This run uses the ASAP7 PDK with modified .lib files. The gates' delay, capacitance and power values were changed, so the results differ from those of the original ASAP7. The other PDK files (.lef, .gds, wire RC) are unchanged.

## config.mk

```make
export PLATFORM = asap7
export DESIGN_NAME = ltpi_tx_scheduler_flat
export DESIGN_NICKNAME = d
export VERILOG_FILES = /design/src/rtl/ltpi_tx_scheduler_if.sv /design/src/rtl/ltpi_tx_scheduler.sv /design/src/flat_wrapper.sv
export SDC_FILE = /design/constraint.sdc
export NUM_CORES = 1
export LEC_CHECK = 0
export ABC_AREA = 1
export BC_NLDM_LIB_FILES = /design/modified/asap7sc7p5t_AO_RVT_FF_nldm_211120.lib /design/modified/asap7sc7p5t_INVBUF_RVT_FF_nldm_220122.lib /design/modified/asap7sc7p5t_OA_RVT_FF_nldm_211120.lib /design/modified/asap7sc7p5t_SIMPLE_RVT_FF_nldm_211120.lib /design/modified/asap7sc7p5t_SEQ_RVT_FF_nldm_220123.lib
export BUFFER_PORTS_ARGS = -buffer_cell BUFx2_ASAP7_75t_R
export CAP_MARGIN = 20
export CORE_ASPECT_RATIO = 1.4
export CORE_MARGIN = 1
export CORE_UTILIZATION = 58
export CORNER = BC
export CTS_BUF_LIST = BUFx8_ASAP7_75t_R
export DETAILED_ROUTE_END_ITERATION = 10
export GPL_TIMING_DRIVEN = 1
export PLACE_DENSITY = 0.89
export SLEW_MARGIN = 20
export SYNTH_ARGS = -nofsm -noshare
export SYNTH_HDL_FRONTEND = slang
export SYNTH_SLANG_ARGS = --single-unit
```

## constraint.sdc

```tcl
# times in ps, capacitances in fF
create_clock -name clk -period 390 [get_ports clk]
set_input_delay 58.5 -clock clk [delete_from_list [all_inputs] [get_ports clk]]
set_output_delay 58.5 -clock clk [all_outputs]
set_load 0.5 [all_outputs]
```

## src/rtl/ltpi_tx_scheduler_if.sv

```systemverilog
// Request/symbol/PHY-FIFO bundle between LTPI frame sources, the TX scheduler and the PHY TX FIFO.
interface ltpi_tx_scheduler_if;
  logic [2:0]  req;
  logic [29:0] req_sym;
  logic [2:0]  req_sym_rd;
  logic [2:0]  gnt;
  logic [9:0]  phy_tx_in;
  logic        phy_tx_dv;
  logic        txfifo_full;
  logic        busy;
  logic        frame_done;

  modport master (
    output req, req_sym, txfifo_full,
    input  req_sym_rd, gnt, phy_tx_in, phy_tx_dv, busy, frame_done
  );

  modport slave (
    input  req, req_sym, txfifo_full,
    output req_sym_rd, gnt, phy_tx_in, phy_tx_dv, busy, frame_done
  );
endinterface

```

## src/rtl/ltpi_tx_scheduler.sv

```systemverilog
// LTPI TX frame scheduler: arbitrates training/control/data sources into fixed-length frames plus idle gaps.
// Optional LTPI_TX_SCHED_IDLE_FILL_EN keeps the link alive with IDLE_SYM writes while idle.
module ltpi_tx_scheduler #(
  parameter int unsigned FRAME_LEN = 16,
  parameter int unsigned IDLE_GAP  = 2,
  parameter logic [9:0]  IDLE_SYM  = 10'h0FA
) (
  input  logic                 clk,
  input  logic                 reset,
  ltpi_tx_scheduler_if.slave   bus
);

  localparam int unsigned CW = 6;
  localparam int unsigned GW = 4;
  localparam logic [CW-1:0] FRAME_LAST = CW'(FRAME_LEN - 1);
  localparam logic [GW-1:0] GAP_LAST   = GW'((IDLE_GAP == 0) ? 0 : IDLE_GAP - 1);

  typedef enum logic [1:0] {S_IDLE, S_SEND, S_GAP} state_t;

  state_t          state_q, state_d;
  logic [2:0]      grant_q, grant_d;
  logic [CW-1:0]   sym_cnt_q, sym_cnt_d;
  logic [GW-1:0]   gap_cnt_q, gap_cnt_d;
  logic            rr_q, rr_d;      // 0: prefer req[1], 1: prefer req[2]
  logic            first_q;         // first cycle after reset, outputs held quiet
  logic [2:0]      pick_c;
  logic [9:0]      gsym_c;

  always_ff @(posedge clk) begin
    if (reset) begin
      state_q   <= S_IDLE;
      grant_q   <= '0;
      sym_cnt_q <= '0;
      gap_cnt_q <= '0;
      rr_q      <= 1'b0;
      first_q   <= 1'b1;
    end else begin
      state_q   <= state_d;
      grant_q   <= grant_d;
      sym_cnt_q <= sym_cnt_d;
      gap_cnt_q <= gap_cnt_d;
      rr_q      <= rr_d;
      first_q   <= 1'b0;
    end
  end

  // Training has strict priority; control/data alternate when both ask.
  always_comb begin
    pick_c = '0;
    if (bus.req[0])                    pick_c = 3'b001;
    else if (bus.req[1] && bus.req[2]) pick_c = rr_q ? 3'b100 : 3'b010;
    else if (bus.req[1])               pick_c = 3'b010;
    else if (bus.req[2])               pick_c = 3'b100;
  end

  always_comb begin
    gsym_c = '0;
    case (grant_q)
      3'b001:  gsym_c = bus.req_sym[9:0];
      3'b010:  gsym_c = bus.req_sym[19:10];
      3'b100:  gsym_c = bus.req_sym[29:20];
      default: gsym_c = '0;
    endcase
  end

  always_comb begin
    state_d         = state_q;
    grant_d         = grant_q;
    sym_cnt_d       = sym_cnt_q;
    gap_cnt_d       = gap_cnt_q;
    rr_d            = rr_q;
    bus.gnt         = '0;
    bus.req_sym_rd  = '0;
    bus.phy_tx_in   = '0;
    bus.phy_tx_dv   = 1'b0;
    bus.frame_done  = 1'b0;
    bus.busy        = 1'b0;
    if (!reset) begin
      case (state_q)
        S_IDLE: begin
          if (!first_q && (pick_c != 3'b000)) begin
            bus.gnt   = pick_c;
            grant_d   = pick_c;
            sym_cnt_d = '0;
            state_d   = S_SEND;
            if (!pick_c[0]) rr_d = pick_c[1];
          end
`ifdef LTPI_TX_SCHED_IDLE_FILL_EN
          else if (!first_q && !bus.txfifo_full) begin
            bus.phy_tx_dv = 1'b1;
            bus.phy_tx_in = IDLE_SYM;
          end
`endif
        end
        S_SEND: begin
          bus.busy = 1'b1;
          if (!bus.txfifo_full) begin
            bus.phy_tx_dv  = 1'b1;
            bus.phy_tx_in  = gsym_c;
            bus.req_sym_rd = grant_q;
            if (sym_cnt_q == FRAME_LAST) begin
              bus.frame_done = 1'b1;
              sym_cnt_d      = '0;
              state_d        = (IDLE_GAP > 0) ? S_GAP : S_IDLE;
            end else begin
              sym_cnt_d = sym_cnt_q + CW'(1);
            end
          end
        end
        S_GAP: begin
          bus.busy = 1'b1;
          if (!bus.txfifo_full) begin
            bus.phy_tx_dv = 1'b1;
            bus.phy_tx_in = IDLE_SYM;
            if (gap_cnt_q == GAP_LAST) begin
              gap_cnt_d = '0;
              state_d   = S_IDLE;
            end else begin
              gap_cnt_d = gap_cnt_q + GW'(1);
            end
          end
        end
        default: state_d = S_IDLE;
      endcase
    end
  end

endmodule

```

## src/flat_wrapper.sv

```systemverilog
// flat-port wrapper written by rule: the top's interface ports become plain ports
module ltpi_tx_scheduler_flat 
#(
  parameter int unsigned FRAME_LEN = 16,
  parameter int unsigned IDLE_GAP  = 2,
  parameter logic [9:0]  IDLE_SYM  = 10'h0FA
)
  (clk, reset, bus_req, bus_req_sym, bus_txfifo_full, bus_req_sym_rd, bus_gnt, bus_phy_tx_in, bus_phy_tx_dv, bus_busy, bus_frame_done);
  ltpi_tx_scheduler_if bus_i ();
  input  logic clk;
  input  logic reset;
  input wire logic [$bits(bus_i.req)-1:0] bus_req;
  input wire logic [$bits(bus_i.req_sym)-1:0] bus_req_sym;
  input wire logic [$bits(bus_i.txfifo_full)-1:0] bus_txfifo_full;
  output wire logic [$bits(bus_i.req_sym_rd)-1:0] bus_req_sym_rd;
  output wire logic [$bits(bus_i.gnt)-1:0] bus_gnt;
  output wire logic [$bits(bus_i.phy_tx_in)-1:0] bus_phy_tx_in;
  output wire logic [$bits(bus_i.phy_tx_dv)-1:0] bus_phy_tx_dv;
  output wire logic [$bits(bus_i.busy)-1:0] bus_busy;
  output wire logic [$bits(bus_i.frame_done)-1:0] bus_frame_done;
  assign bus_i.req = bus_req;
  assign bus_i.req_sym = bus_req_sym;
  assign bus_i.txfifo_full = bus_txfifo_full;
  assign bus_req_sym_rd = bus_i.req_sym_rd;
  assign bus_gnt = bus_i.gnt;
  assign bus_phy_tx_in = bus_i.phy_tx_in;
  assign bus_phy_tx_dv = bus_i.phy_tx_dv;
  assign bus_busy = bus_i.busy;
  assign bus_frame_done = bus_i.frame_done;
  ltpi_tx_scheduler #(.FRAME_LEN(FRAME_LEN), .IDLE_GAP(IDLE_GAP), .IDLE_SYM(IDLE_SYM)) u_core (.clk(clk), .reset(reset), .bus(bus_i));
endmodule
```

## asap7_excerpts/config.mk

```make
# From asap7/config.mk (excerpt)
# The design's config.mk overrides what is set with ?=.
export DONT_USE_CELLS          = *x1p*_ASAP7* *xp*_ASAP7*
export DONT_USE_CELLS          += SDF* ICG*
export IO_PLACER_H             ?= M4
export IO_PLACER_V             ?= M5
export MIN_ROUTING_LAYER       ?= M2
export MIN_CLK_ROUTING_LAYER   ?= M4
export MAX_ROUTING_LAYER       ?= M7
```

## asap7_excerpts/tech.lef

```lef
# From asap7/lef/asap7_tech_1x_201209.lef (excerpt)
LAYER M2
  TYPE ROUTING ;
  DIRECTION HORIZONTAL ;
  WIDTH 0.018 ;
  PITCH 0.045 0.036 ;
END M2
LAYER M3
  TYPE ROUTING ;
  DIRECTION VERTICAL ;
  PITCH 0.036 ;
  WIDTH 0.018 ;
END M3
LAYER M4
  TYPE ROUTING ;
  DIRECTION HORIZONTAL ;
  PITCH 0.048 ;
  WIDTH 0.024 ;
END M4
LAYER M5
  TYPE ROUTING ;
  DIRECTION VERTICAL ;
  PITCH 0.048 ;
  WIDTH 0.024 ;
END M5
LAYER M6
  TYPE ROUTING ;
  DIRECTION HORIZONTAL ;
  PITCH 0.064 ;
  WIDTH 0.032 ;
END M6
LAYER M7
  TYPE ROUTING ;
  DIRECTION VERTICAL ;
  PITCH 0.064 ;
  WIDTH 0.032 ;
  TYPE ROUTING ;
  DIRECTION VERTICAL ;
END M7
# From asap7/lef/asap7sc7p5t_28_R_1x_220121a.lef (excerpt)
SITE asap7sc7p5t
  CLASS CORE ;
  SIZE 0.054 BY 0.270 ;
END asap7sc7p5t
```

## asap7_excerpts/setRC.tcl

```tcl
# From asap7/setRC.tcl (excerpt)
# Resistance in kohm and capacitance in fF, per um of wire. Final timing uses extracted values instead.
set_layer_rc -layer M2 -resistance 4.62311E-02 -capacitance 1.84542E-01
set_layer_rc -layer M3 -resistance 3.63251E-02 -capacitance 1.53955E-01
set_layer_rc -layer M4 -resistance 2.03083E-02 -capacitance 1.89434E-01
set_layer_rc -layer M5 -resistance 1.93005E-02 -capacitance 1.71593E-01
set_layer_rc -layer M6 -resistance 1.18619E-02 -capacitance 1.76146E-01
set_layer_rc -layer M7 -resistance 1.25311E-02 -capacitance 1.47030E-01
set_wire_rc -signal -resistance 3.23151E-02 -capacitance 1.73323E-01
set_wire_rc -clock -resistance 5.13971E-02 -capacitance 1.44549E-01
```

## asap7_excerpts/modified/cells.lib

```liberty
/* Modified .lib (not the original ASAP7 values) */
/* Excerpt of the modified library that the flow read. Cells: for some kinds of gate, the type with
   the most instances after synthesis of the first run. It also covers part of the worst setup path
   after layout of the first run. Delay tables are given for some arcs of that path, cut to the rows
   and columns near its slews and loads. The other tables are samples, cut to their first index
   points. All files have the units and conditions of the first. Other cells, attributes and tables
   are omitted. */
/* /design/modified/asap7sc7p5t_AO_RVT_FF_nldm_211120.lib (modified) */
library (asap7sc7p5t_AO_RVT_FF_nldm_211120) {
  delay_model : table_lookup;
  capacitive_load_unit (1,ff);
  leakage_power_unit : "1pW";
  time_unit : "1ps";
  voltage_unit : "1V";
  nom_voltage : 0.77;
  lu_table_template (delay_template_7x7_x1) {
    variable_1 : input_net_transition;
    variable_2 : total_output_net_capacitance;
  }
  cell (AOI211x1_ASAP7_75t_R) {
    area : 0.17496;
    leakage_power () {
      value : 41.0081;
    }
    pin (Y) {
      direction : output;
      function : "(!A1 * !B * !C) + (!A2 * !B * !C)";
      timing () {
        related_pin : "A1";
        timing_sense : negative_unate;
        timing_type : combinational;
        cell_rise (delay_template_7x7_x1) {
          index_1 ("5, 10, 20");
          index_2 ("0.72, 1.44, 2.88");
          values ( \
            "11.3594, 14.6109, 21.0503", \
            "12.5993, 15.8657, 22.3155", \
            "14.429, 17.9342, 24.485" \
          );
        }
      }
    }
    pin (A1) {
      direction : input;
      capacitance : 0.879139;
    }
    pin (A2) {
      direction : input;
      capacitance : 0.95712;
    }
    pin (B) {
      direction : input;
      capacitance : 0.93607;
    }
    pin (C) {
      direction : input;
      capacitance : 1.01729;
    }
  }
}
/* /design/modified/asap7sc7p5t_INVBUF_RVT_FF_nldm_220122.lib (modified) */
library (asap7sc7p5t_INVBUF_RVT_FF_nldm_211120) {
  lu_table_template (delay_template_7x7_x1) {
    variable_1 : input_net_transition;
    variable_2 : total_output_net_capacitance;
  }
  cell (BUFx2_ASAP7_75t_R) {
    area : 0.0729;
    leakage_power () {
      value : 41.7497;
    }
    pin (Y) {
      direction : output;
      function : "A";
      timing () {
        related_pin : "A";
        timing_sense : positive_unate;
        timing_type : combinational;
        cell_rise (delay_template_7x7_x1) {
          index_1 ("10, 20");
          index_2 ("1.44, 2.88");
          values ( \
            "11.5, 13.3455", \
            "13.6862, 15.5202" \
          );
        }
      }
    }
    pin (A) {
      direction : input;
      capacitance : 0.427011;
    }
  }
  cell (INVx1_ASAP7_75t_R) {
    area : 0.04374;
    leakage_power () {
      value : 13.3726;
    }
    pin (Y) {
      direction : output;
      function : "!A";
    }
    pin (A) {
      direction : input;
      capacitance : 0.464927;
    }
  }
  cell (INVx3_ASAP7_75t_R) {
    area : 0.0729;
    pin (Y) {
      direction : output;
      function : "!A";
      timing () {
        related_pin : "A";
        timing_sense : negative_unate;
        timing_type : combinational;
        cell_fall (delay_template_7x7_x1) {
          index_1 ("5, 10");
          index_2 ("5.76, 11.52");
          values ( \
            "7.3388, 11.782", \
            "8.90895, 13.3007" \
          );
        }
      }
    }
    pin (A) {
      direction : input;
      capacitance : 1.33243;
    }
  }
}
/* /design/modified/asap7sc7p5t_OA_RVT_FF_nldm_211120.lib (modified) */
library (asap7sc7p5t_OA_RVT_FF_nldm_211120) {
  lu_table_template (delay_template_7x7_x1) {
    variable_1 : input_net_transition;
    variable_2 : total_output_net_capacitance;
  }
  cell (OAI21x1_ASAP7_75t_R) {
    area : 0.11664;
    leakage_power () {
      value : 41.2086;
    }
    pin (Y) {
      direction : output;
      function : "(!A1 * !A2) + (!B)";
      timing () {
        related_pin : "A2";
        timing_sense : negative_unate;
        timing_type : combinational;
        cell_rise (delay_template_7x7_x1) {
          index_1 ("20, 40, 80");
          index_2 ("0.72, 1.44, 2.88");
          values ( \
            "12.9592, 15.6133, 20.5067", \
            "16.1889, 19.43, 25.0997", \
            "21.0174, 25.0321, 32.0273" \
          );
        }
      }
    }
    pin (A1) {
      direction : input;
      capacitance : 0.991368;
    }
    pin (A2) {
      direction : input;
      capacitance : 0.863136;
    }
    pin (B) {
      direction : input;
      capacitance : 1.10311;
    }
  }
}
/* /design/modified/asap7sc7p5t_SIMPLE_RVT_FF_nldm_211120.lib (modified) */
library (asap7sc7p5t_SIMPLE_RVT_FF_nldm_250407) {
  lu_table_template (delay_template_7x7) {
    variable_1 : input_net_transition;
    variable_2 : total_output_net_capacitance;
  }
  power_lut_template (power_template_7x7) {
    variable_1 : input_transition_time;
    variable_2 : total_output_net_capacitance;
  }
  cell (AND2x2_ASAP7_75t_R) {
    area : 0.08748;
    cell_leakage_power : 42.9531;
    leakage_power () {
      value : 42.9531;
    }
    pin (Y) {
      direction : output;
      function : "(A * B)";
      internal_power () {
        related_pin : "B";
        rise_power (power_template_7x7) {
          index_1 ("5, 10");
          index_2 ("1.44, 2.88");
          values ( \
            "0.392682, 0.405795", \
            "0.386745, 0.398207" \
          );
        }
      }
    }
    pin (A) {
      direction : input;
      capacitance : 0.463732;
    }
    pin (B) {
      direction : input;
      capacitance : 0.473149;
    }
  }
  cell (AND3x1_ASAP7_75t_R) {
    area : 0.08748;
    pin (Y) {
      direction : output;
      function : "(A * B * C)";
      timing () {
        related_pin : "A";
        timing_sense : positive_unate;
        timing_type : combinational;
        cell_rise (delay_template_7x7) {
          index_1 ("10, 20");
          index_2 ("5.76, 11.52");
          values ( \
            "29.1183, 42.8539", \
            "31.4195, 45.1687" \
          );
        }
      }
    }
    pin (A) {
      direction : input;
      capacitance : 0.535724;
    }
    pin (B) {
      direction : input;
      capacitance : 0.502207;
    }
    pin (C) {
      direction : input;
      capacitance : 0.529242;
    }
  }
  cell (NAND2x1_ASAP7_75t_R) {
    area : 0.08748;
    cell_leakage_power : 44.5439;
    leakage_power () {
      value : 44.5439;
    }
    pin (Y) {
      direction : output;
      function : "(!A) + (!B)";
      timing () {
        related_pin : "A";
        timing_sense : negative_unate;
        timing_type : combinational;
        cell_rise (delay_template_7x7) {
          index_1 ("5, 10");
          index_2 ("0.72, 1.44");
          values ( \
            "9.22838, 11.6111", \
            "11.1788, 13.5758" \
          );
        }
      }
    }
    pin (A) {
      direction : input;
      capacitance : 0.895553;
    }
    pin (B) {
      direction : input;
      capacitance : 0.896856;
    }
  }
  cell (NOR2x1_ASAP7_75t_R) {
    area : 0.08748;
    cell_leakage_power : 24.7714;
    leakage_power () {
      value : 24.7714;
    }
    pin (Y) {
      direction : output;
      function : "(!A * !B)";
      timing () {
        related_pin : "A";
        timing_sense : negative_unate;
        timing_type : combinational;
        cell_rise (delay_template_7x7) {
          index_1 ("5, 10, 20");
          index_2 ("0.72, 1.44, 2.88");
          values ( \
            "5.69748, 7.28375, 10.3863", \
            "6.72087, 8.35777, 11.4758", \
            "8.03932, 9.99096, 13.4556" \
          );
        }
      }
      internal_power () {
        related_pin : "B";
        rise_power (power_template_7x7) {
          index_1 ("5, 10, 20");
          index_2 ("0.72, 1.44, 2.88");
          values ( \
            "0.501188, 0.512771, 0.522086", \
            "0.488311, 0.497916, 0.510574", \
            "0.486035, 0.490909, 0.498981" \
          );
        }
      }
    }
    pin (A) {
      direction : input;
      capacitance : 0.871552;
    }
    pin (B) {
      direction : input;
      capacitance : 0.883352;
    }
  }
  cell (OR3x1_ASAP7_75t_R) {
    area : 0.08748;
    cell_leakage_power : 34.9472;
    leakage_power () {
      value : 34.9472;
    }
    pin (Y) {
      direction : output;
      function : "(A) + (B) + (C)";
      timing () {
        related_pin : "C";
        timing_sense : positive_unate;
        timing_type : combinational;
        cell_rise (delay_template_7x7) {
          index_1 ("40, 80");
          index_2 ("0.72, 1.44");
          values ( \
            "14.2404, 15.9418", \
            "17.2867, 19.0464" \
          );
        }
      }
    }
    pin (A) {
      direction : input;
      capacitance : 0.45105;
    }
    pin (B) {
      direction : input;
      capacitance : 0.423099;
    }
    pin (C) {
      direction : input;
      capacitance : 0.445925;
    }
  }
  cell (XOR2x2_ASAP7_75t_R) {
    area : 0.16038;
    cell_leakage_power : 116.713;
    leakage_power () {
      value : 116.713;
    }
    pin (Y) {
      direction : output;
      function : "(A * !B) + (!A * B)";
      timing () {
        related_pin : "A";
        timing_sense : non_unate;
        timing_type : combinational;
        cell_rise (delay_template_7x7) {
          index_1 ("5, 10");
          index_2 ("1.44, 2.88");
          values ( \
            "18.0726, 20.0952", \
            "19.2206, 21.2465" \
          );
        }
      }
    }
    pin (A) {
      direction : input;
      capacitance : 0.647287;
    }
    pin (B) {
      direction : input;
      capacitance : 0.703131;
    }
  }
}
/* /design/modified/asap7sc7p5t_SEQ_RVT_FF_nldm_220123.lib (modified) */
library (asap7sc7p5t_SEQ_RVT_FF_nldm_220123) {
  lu_table_template (delay_template_7x7) {
    variable_1 : input_net_transition;
    variable_2 : total_output_net_capacitance;
  }
  power_lut_template (passive_power_template_7x1) {
    variable_1 : input_transition_time;
  }
  cell (DFFHQNx1_ASAP7_75t_R) {
    area : 0.2916;
    leakage_power () {
      value : 129.6;
    }
    pin (QN) {
      direction : output;
      function : "IQN";
      timing () {
        related_pin : "CLK";
        timing_sense : non_unate;
        timing_type : rising_edge;
        cell_fall (delay_template_7x7) {
          index_1 ("5, 10");
          index_2 ("1.44, 2.88");
          values ( \
            "50.1046, 58.1917", \
            "52.2439, 60.333" \
          );
        }
      }
    }
    pin (CLK) {
      direction : input;
      capacitance : 0.51679;
      internal_power () {
        when : "(!D * !QN)";
        fall_power (passive_power_template_7x1) {
          index_1 ("5, 10, 20");
          values ( \
            "0.598549, 0.593718, 0.589418" \
          );
        }
      }
    }
    pin (D) {
      direction : input;
      capacitance : 0.615136;
    }
    ff (IQN,IQNN) {
      clocked_on : "CLK";
      next_state : "!D";
    }
  }
}
```

The following results are with the modified .lib, not the original.
==> The excerpt's cells in the synthesized netlist of the first run <==
{ "synth_cell_usage": {"columns": ["lib_cell", "count", "total_area_um2"], "rows": [
  ["NOR2x1", 39, 3.412],
  ["AND2x2", 30, 2.624],
  ["INVx1", 24, 1.050],
  ["DFFHQNx1", 17, 4.957],
  ["AND3x1", 13, 1.137],
  ["OAI21x1", 11, 1.283],
  ["NAND2x1", 8, 0.700],
  ["AOI211x1", 6, 1.050],
  ["BUFx2", 5, 0.364],
  ["XOR2x2", 3, 0.481],
  ["OR3x1", 2, 0.175],
  ["INVx3", 2, 0.146],
  ["other types (13)", 39, 4.884],
  ["total", 199, 22.264]
]} }

==> Cell delays on the worst setup path of the routed design of the first run <==
Extracted parasitics: loads include the wires, and delays are computed at the effective capacitance, not at the whole load.
{ "layout_launch": {"kind": "register to output", "launch_clk_at_ps": 25.9} }
{ "layout_path_arcs": {"columns": ["lib_cell", "arc", "edges", "wire_delay_in_ps", "in_slew_ps", "load_cap_fF", "cell_delay_ps"], "rows": [
  ["DFFHQNx1", "CLK -> QN", "rise -> fall", 0.0, 8.3, 2.83, 59.2],
  ["INVx1", "A -> Y", "fall -> rise", 0.3, 34.7, 1.41, 14.0],
  ["AND3x1", "A -> Y", "rise -> rise", 0.1, 17.0, 7.83, 34.7],
  ["OR3x1", "C -> Y", "rise -> rise", 2.0, 48.1, 0.53, 14.4],
  ["AND2x2", "A -> Y", "rise -> rise", 0.0, 5.3, 1.35, 13.1],
  ["INVx3", "A -> Y", "rise -> fall", 0.0, 7.2, 10.00, 10.5],
  ["OAI21x1", "A2 -> Y", "fall -> rise", 1.8, 20.2, 0.53, 12.3],
  ["BUFx2", "A -> Y", "rise -> rise", 0.0, 13.9, 0.68, 11.4]
]} }
{ "layout_path_end": {"t_arrival_ps": 199.8, "required_time_ps": 331.5, "path_slack_ps": 131.7} }

The following results are with the modified .lib, not the original.
==> flow_metrics.tcl, run 1 <==
set metrics [dict create \
    fmax_ghz 3.872 \
    final_common_cell "BUFx2" \
    maxSlewViolCount 0 \
    cp_max_fo 11 \
    synth_cell_types 25 \
    path_cells "INVx1, AND3x1, OR3x1, AND2x2, INVx3, OAI21x1, BUFx2" \
    cts_sinks 17 \
    p_switching_mw 0.1016 \
    power_density_nw_per_um2 8603 \
    post_cts.repair.setup_buffers 0 \
    fp.dieH_um 9.330 \
    synth_area_um2 22.26 \
    hp-class "in2reg" \
    firstDrtPassIters 2 \
    endpoint_kind "output port" \
    drive_gt1_share_pct 43.82 \
    grt_overflow 0 \
    combPwrFrac_pct 48.9 \
    io_buffers 54 \
    fin_util_pct 76.48 \
    grt_pass1_vias 1733 \
    relSlewSlack_pct 80.47 \
    rows 26 \
    final-hold-violation-count 0 \
    fin_crit_sh_pct 66.22 \
    grt_max_degree 16 \
    wire_per_inst_um 1.442 \
    final_area_um2 27.83 \
    setup-tns-final_ps 0 \
    diodes 0 \
    reg2reg_to "u_core.sym_cnt_q[4]$_SDFFE_PP0P_" \
    holdPathStages 1 \
    grt_usage_pct 8.487 \
    viasPerCell 5.594 \
    crit_end "bus_phy_tx_in[7]" \
    drc 0 \
    vdd_drop_max_v 0.004142 \
    cts_buffers 3 \
    pin_count 55 \
    p_seq_share_pct 29.6 \
    initial_utilization_pct 61.18 \
    p_leak_nw 9.953 \
    setup_viol 0 \
    cts-root-buf "BUFx8" \
    cts_tree "done" \
    cp_slowest_stage_delay_ps 59 \
    postCtsResizedCells 0 \
    fill_cells 200 \
    cp-start-kind "flop" \
    postCtsHoldBufs 0 \
    totalWireLength_um 437 \
    status "completed" \
    yosysSeqAreaShare_pct 22.27 \
    grt_pass1_wl_um 740 \
    htreeDepth 1 \
    sw_frac_of_total_pct 42.44 \
    min_period_ps 258.3 \
    p_clk_share_pct 21.4 \
    initialDrtViolationCount 20 \
    holdWs_ps 41.10 \
    crit_type "reg2out" \
    worstMarginPinSlew_ps 62.48 \
    ant_nets 0 \
    ff2ff_setup_slack_ps 210 \
    syn_to_final_growth_pct 25.01 \
    slowest_stage "DFFHQNx1" \
    clock_latency_ps 26 \
    synth_seq_cells 17 \
    synth_area_per_cell_um2 0.1119 \
    dp_hpwl_um 374.8 \
    clock_skew_ps 0.7696 \
    yosysWarnings 1 \
    placed_cell_area_um2 27.26 \
    reg2reg_from "u_core.state_q[0]$_SDFFE_PP0P_" \
    synth_top_cell_by_area "DFFHQNx1" \
    die_w_um 7.236 \
    r2r_cells 8 \
    syn_inst 199 \
    intPower_mw 0.1378 \
    syn_nets 235 \
    synth_area_leaders "DFFHQNx1 (22%), NOR2x1 (15%), AND2x2 (12%), NOR3x1 (9.4%), OAI21x1 (5.8%)" \
    required_ps 332 \
    gp_congestion 0.5051 \
    vias 1695 \
    path_clk_slew_ps 8 \
    cp.arrival_ps 200 \
    nets 288 \
    drv_cap 0 \
    rsz0062_at_grt "false" \
    clockBufferDepth 2 \
    design.die.area_um2 67.51 \
    yosysTopAreaCellShare_pct 22.27 \
    critPathLaunch "u_core.grant_q[2]$_SDFFE_PP0P_" \
    mostFrequentLayoutCells "BUFx2 (54), NOR2x1 (39), AND2x2 (30)" \
    core_um2 36.39 \
]
-- per-stage QoR --
stage | instances | worst slack [ps] | total power, mW
after floorplan | 199 | 190.6 | 0.1678
after global placement | 299 | 159.5 | 0.1878
after detailed placement | 299 | 158.2 | 0.1894
after CTS | 303 | 133.2 | 0.2408
after global routing | 303 | 123.8 | 0.2487
final | 303 | 131.7 | 0.2395
-- worst max-delay path: cells and delay by family (launching register included) --
family	cells	cell delay, ps
AND/OR/NAND/NOR	3	62
flip-flops	1	59
AO/OA/AOI/OAI	1	12
buffers and inverters	3	36
-- layer usage --
metal  global-route usage, %  vias up  wire [um]
M1                         -      724          -
M2                     16.34      842        134
M3                     18.81       97        234
M4                     1.837       32         42
M5                     3.717        0         25
M6                         0        0          0
M7                         0        -          0
-- cell families (layout without fill, tap and decap cells) --
family / after synthesis / count (layout) / synth area share (%)
AO/OA/AOI/OAI: 24 / 24 / 13.75
XOR/XNOR: 4 / 4 / 2.881
buffers and inverters: 39 / 91 / 9.365
flip-flops: 17 / 17 / 22.27
AND/OR/NAND/NOR: 115 / 115 / 51.74
-- layout make-up --
cell class	instances	area [um^2]	area share, %
timing repair buffer	54	3.937	14.14
clock inverter	1	0.04374	0.1572
multi-input combinational	143	15.22	54.69
inverter	33	1.633	5.867
clock buffer	3	0.5249	1.886
tap	52	1.516	5.448
sequential	17	4.957	17.81
-- flip-flops by register name, indices dropped and copies added (netlist names) --
register and cells:
u_core.gap_cnt_q 4, u_core.rr_q 1, u_core.first_q 1, u_core.state_q 2, u_core.grant_q 3, u_core.sym_cnt_q 6
-- power groups by stage --
stage,combinational [mW],clock [mW],sequential (mW)
final,0.117,0.0514,0.0709
after global routing,0.124,0.0535,0.0713
after CTS,0.118,0.0520,0.0709
after detailed placement,0.117,0,0.0721
after global placement,0.116,0,0.0719
after floorplan,0.0964,0,0.0713
-- worst min path at each step --
stage                                        start                  endpoint  slack, ps
after floorplan                              reset    u_core.first_q$_DFF_P_         46
after global placement    u_core.rr_q$_SDFFE_PP0P_  u_core.rr_q$_SDFFE_PP0P_         52
after detailed placement  u_core.rr_q$_SDFFE_PP0P_  u_core.rr_q$_SDFFE_PP0P_         53
after CTS                                    reset    u_core.first_q$_DFF_P_         41
after global routing                         reset    u_core.first_q$_DFF_P_         41
final                                        reset    u_core.first_q$_DFF_P_         41
-- synthesized netlist by cell type --
cell / number
OR4x1: 1
NOR3x1: 13
AO21x2: 1
OAI21x1: 11
AOI21x1: 3
NAND2x2: 3
AO21x1: 2
AND5x1: 1
BUFx3: 1
OA21x2: 1
NOR2x2: 5
AOI211x1: 6
INVx3: 2
XOR2x2: 3
DFFHQNx1: 17
OR3x1: 2
XNOR2x2: 1
INVx1: 24
AND2x2: 30
NAND2x1: 8
INVx4: 1
NOR2x1: 39
INVx2: 6
BUFx2: 5
AND3x1: 13
Power figures use the tool's default switching activity.
==> run 2: changes to the inputs <==
- CORE_UTILIZATION: 58 -> 54
- PLACE_DENSITY: 0.89 -> 0.84
- clock period: 390 -> 250 ps (I/O delays scaled with it)
The following results are with the modified .lib, not the original.
==> run 2 against run 1 <==
  * Flip-flop and latch count is the same
  * Count of clock-buffer cells in the layout is the same
  * Highest routed layer unchanged
  * First-iteration DRC count shrank 55%
  * Sequential power grew 55%
  * Design area grew 0.37%
  * Critical endpoint unchanged
  * Die area grew 5.6%
  * Register-to-register slack lost 140 ps
  * Critical path depth is the same
  * Non-clock buffer count is the same
  * Sequential share of layout area shrank 0.065 points
  * Global-route usage shrank 0.67 points
  * Clock skew is essentially flat
==> flow_metrics.tcl, run 2 (synthesis gave the netlist of run 1 again) <==
set metrics [dict create \
    status "completed" \
    drv_cap 0 \
    vias 1673 \
    viasPerCell 5.485 \
    final-hold-violation-count 0 \
    top_register "u_core.sym_cnt_q" \
    reg2reg_to "u_core.sym_cnt_q[0]$_SDFFE_PP0P_" \
    grt_max_degree 16 \
    p_leak_nw 9.973 \
    post_cts.repair.setup_buffers 0 \
    pre_cts_slack_ps 48.00 \
    gp_congestion 0.4976 \
    grt_pass1_vias 1693 \
    rows 27 \
    setup-tns-final_ps 0 \
    grt_pass1_wl_um 723 \
    setup_viol 0 \
    top_regs "u_core.sym_cnt_q (6), u_core.gap_cnt_q (4), u_core.grant_q (3)" \
    postCtsResizedCells 0 \
    grt_overflow 0 \
    m4_length_um 38 \
    vdd_drop_max_v 0.005625 \
    cts_buffers 3 \
    ant_nets 0 \
    cts_sinks 17 \
    wire_per_inst_um 1.370 \
    nets 288 \
    initial_utilization_pct 56.56 \
    htreeDepth 1 \
    top_layer "M5" \
    die_w_um 7.426 \
    clock_skew_ps 0.7671 \
    rsz0062_at_grt "false" \
    m3_length_um 201 \
    mostFrequentLayoutCells "BUFx2 (54), NOR2x1 (39), AND2x2 (30)" \
    fill_cells 225 \
    grt_usage_pct 7.817 \
    largest_register_ffs 6 \
    dp_hpwl_um 356.1 \
    cp.arrival_ps 195 \
    r2r_cells 6 \
    worstMarginPinSlew_ps 60.95 \
    core_um2 39.37 \
    hp-class "in2reg" \
    clock_latency_ps 26 \
    pin_count 55 \
    fin_crit_sh_pct 92.95 \
    syn_to_final_growth_pct 25.47 \
    postCtsHoldBufs 0 \
    drt-m2-wl_um 157 \
    crit_end "bus_phy_tx_in[7]" \
    maxSlewViolCount 0 \
    path_clk_slew_ps 9 \
    critPathLaunch "u_core.grant_q[1]$_SDFFE_PP0P_" \
    fp.dieH_um 9.596 \
    design.die.area_um2 71.26 \
    relSlewSlack_pct 80.95 \
    required_ps 213 \
    cts_tree "done" \
    fmax_ghz 4.304 \
    cts-root-buf "BUFx8" \
    cp_max_fo 11 \
    drive_gt1_share_pct 44.22 \
    postLayoutSetupSlackWorst_ps 17.64 \
    final_common_cell "BUFx2" \
    io_buffers 54 \
    cp-start-kind "flop" \
    crit_type "reg2out" \
    diodes 0 \
    totalWireLength_um 418 \
    clockBufferDepth 2 \
    firstDrtPassIters 2 \
    min_period_ps 232.4 \
    endpoint_kind "output port" \
    drc 0 \
    ff2ff_setup_slack_ps 72 \
    reg2reg_from "u_core.state_q[0]$_SDFFE_PP0P_" \
    power_density_nw_per_um2 13460 \
    initialDrtViolationCount 9 \
]
==> run 2: area by class of cell <==
type | instances | area (um^2) | share of cell area, %
inverters | 33 | 1.633 | 5.846
clock inverters | 1 | 0.08748 | 0.3132
repair buffers | 54 | 3.937 | 14.09
well taps | 54 | 1.575 | 5.637
multi-input cells | 143 | 15.22 | 54.49
flip-flops and latches | 17 | 4.957 | 17.75
clock buffers | 3 | 0.5249 | 1.879
==> run 2: metrics by stage <==
stage / std cells / instance area [um^2] / hold slack, ps / total power, mW / util (%)
global route: 305 / 27.94 / 20.98 / 0.3914 / 70.96
finish: 305 / 27.94 / 21.32 / 0.3759 / 70.96
floorplan: 199 / 22.26 / 24.62 / 0.2617 / -
global placement: 301 / 27.32 / 50.99 / 0.2919 / 69.41
detailed placement: 301 / 27.32 / 52.34 / 0.2939 / 69.41
CTS: 305 / 27.94 / 20.33 / 0.3789 / 70.96
==> run 2: critical path: stages (launching register included) <==
cell	delay, ps
DFFHQNx1	59
INVx1	13
AND3x1	34
OR3x1	13
AND2x2	13
INVx3	10
OAI21x1	12
BUFx2	11
==> run 2: worst min path at each step <==
stage                               endpoint  cells past startpoint                      from  slack, ps
CTS                   u_core.first_q$_DFF_P_                      1                     reset         20
global placement    u_core.rr_q$_SDFFE_PP0P_                      2  u_core.rr_q$_SDFFE_PP0P_         51
detailed placement  u_core.rr_q$_SDFFE_PP0P_                      2  u_core.rr_q$_SDFFE_PP0P_         52
finish                u_core.first_q$_DFF_P_                      1                     reset         21
global route          u_core.first_q$_DFF_P_                      1                     reset         21
floorplan             u_core.first_q$_DFF_P_                      0                     reset         25
==> run 2: power by group <==
group | switching (mW) | total, mW | internal (mW)
sequential | 0.0108 | 0.110 | 0.0995
clock | 0.0361 | 0.0845 | 0.0485
combinational | 0.113 | 0.181 | 0.0679
==> run 2: per-layer routing <==
layer	global-route usage [%]	up-vias
M2	16.63	840
M6	0	0
M5	3.086	0
M3	15.92	83
M1	-	724
M4	2.314	26
M7	0	-
==> run 3: changes to the inputs <==
- PLACE_DENSITY: 0.84 -> 0.87
The following results are with the modified .lib, not the original.
==> run 3 against run 2 <==
  * Combinational power about the same
  * Sequential share of layout area about the same
  * Critical endpoint is now bus_phy_tx_in[6]
  * Hold slack better by 0.46 ps
  * Largest power group unchanged
  * Critical path type unchanged
==> flow_metrics.tcl, run 3 (synthesis gave the netlist of run 1 again) <==
set metrics [dict create \
    status "completed" \
    final_common_cell "BUFx2" \
    cp_slowest_stage_delay_ps 58 \
    relSlewSlack_pct 80.78 \
    grt_use_m3_pct 16.90 \
    fin_crit_sh_pct 93.21 \
    post_cts.repair.setup_buffers 0 \
    ant_nets 0 \
    clock_latency_ps 26 \
    cts-root-buf "BUFx8" \
    path_clk_slew_ps 8 \
    path_cells "INVx1, AND3x1, OR3x1, AND2x2, INVx3, OAI21x1, BUFx2" \
    cts_buffers 3 \
    fp.dieH_um 9.596 \
    totalWireLength_um 433 \
    cp_max_fo 11 \
    grt_pass1_vias 1718 \
    setup_viol 0 \
    gp_congestion 0.4949 \
    grt_pass1_wl_um 744 \
    initialDrtViolationCount 28 \
    firstDrtPassIters 3 \
    grt_overflow 0 \
    cp-start-kind "flop" \
    place_inst 301 \
    grt_usage_pct 7.939 \
    vdd_drop_max_v 0.005070 \
    placed_cell_area_um2 27.32 \
    r2r_cells 7 \
    cts_sinks 17 \
    power_density_nw_per_um2 13370 \
    pre_cts_slack_ps 48.12 \
    postCtsHoldBufs 0 \
    die_w_um 7.426 \
    top_regs "u_core.sym_cnt_q (6), u_core.gap_cnt_q (4), u_core.grant_q (3)" \
    hp-class "in2reg" \
    drc 0 \
    fmax_ghz 4.291 \
    pin_count 55 \
    cp.arrival_ps 196 \
    multi_input_area_um2 15.22 \
    vias 1690 \
    worstMarginPinSlew_ps 61.52 \
    wire_per_inst_um 1.420 \
    required_ps 213 \
    htreeDepth 1 \
    final_area_um2 27.89 \
    gr-usage-m4_pct 2.144 \
    drv_cap 0 \
    top_register "u_core.sym_cnt_q" \
    design.die.area_um2 71.26 \
    rsz0062_at_grt "false" \
    grt_max_degree 16 \
    maxSlewViolCount 0 \
    rows 27 \
    mostFrequentLayoutCells "BUFx2 (54), NOR2x1 (39), AND2x2 (30)" \
    setup-tns-final_ps 0 \
    viasPerCell 5.541 \
    drive_gt1_share_pct 43.82 \
    fin_cells 305 \
    syn_to_final_growth_pct 25.28 \
    fill_cells 207 \
    diodes 0 \
    layout.area.seq_um2 4.957 \
    postCtsResizedCells 0 \
    clockBufferDepth 2 \
    final-hold-violation-count 0 \
    slowest_stage "DFFHQNx1" \
    largest_register_ffs 6 \
    total_power_mw 0.3728 \
    p_leak_nw 9.953 \
    endpoint_kind "output port" \
    m2_usage_pct 16.13 \
    initial_utilization_pct 56.56 \
    core_um2 39.37 \
    min_period_ps 233.0 \
    nets 288 \
    io_buffers 54 \
    postLayoutSetupSlackWorst_ps 16.97 \
    clock_skew_ps 0.6943 \
    holdPathStages 1 \
    cts_tree "done" \
    dp_hpwl_um 371.7 \
    top_usage_layer "M3" \
    crit_type "reg2out" \
]
==> run 3: changes by cell type in the layout (fill, tap and decap cells not counted) <==
| cell | previous run | this run |
|---|---|---|
| INVx4 | 2 | 1 |
| INVx1 | 24 | 25 |
==> run 3: worst max-delay path: cells and delay by family, from the launching register on <==
kind	cells	cell delay (ps)
DFF	1	58
and+or+nand+nor	3	60
AOI/OAI and AO/OA	1	13
buffers and inverters	3	35
==> run 3: area by class of cell <==
class	instances	area share, %
clock buffers	3	1.882
clock inverters	1	0.1568
inverters	33	5.855
multi-input cells	143	54.57
flip-flops and latches	17	17.77
well taps	54	5.646
repair buffers	54	14.11
==> run 3: path summary, 6_finish.rpt <==
check                                       from                               end  slack (ps)
setup / recovery  u_core.grant_q[2]$_SDFFE_PP0P_                  bus_phy_tx_in[6]          17
hold / removal                             reset            u_core.first_q$_DFF_P_          22
setup reg to reg  u_core.state_q[0]$_SDFFE_PP0P_  u_core.sym_cnt_q[1]$_SDFFE_PP0P_          71
hold reg to reg         u_core.rr_q$_SDFFE_PP0P_          u_core.rr_q$_SDFFE_PP0P_          52
==> run 3: metal layers <==
layer  part of all wire [%]  wire (um)  up-vias
M4                      8.5         37       31
M1                        -          -      724
M5                      5.3         23        0
M3                       51        221       82
M7                        0          0        -
M2                       35        150      853
M6                        0          0        0
==> run 3: per-stage QoR <==
stage	util [%]	hold slack [ps]
floorplan	-	24.62
global placement	69.41	50.74
detailed placement	69.41	51.47
CTS	70.85	20.66
global route	70.85	21.58
finish	70.85	21.78
==> run 3: report_power, final <==
group	internal, mW	leakage [nW]	switching, mW	total [mW]
clock network	0.0475	0.226	0.0329	0.0804
registers	0.0996	2.39	0.0108	0.110
logic	0.0679	7.34	0.114	0.182
total	0.215	9.95	0.158	0.373
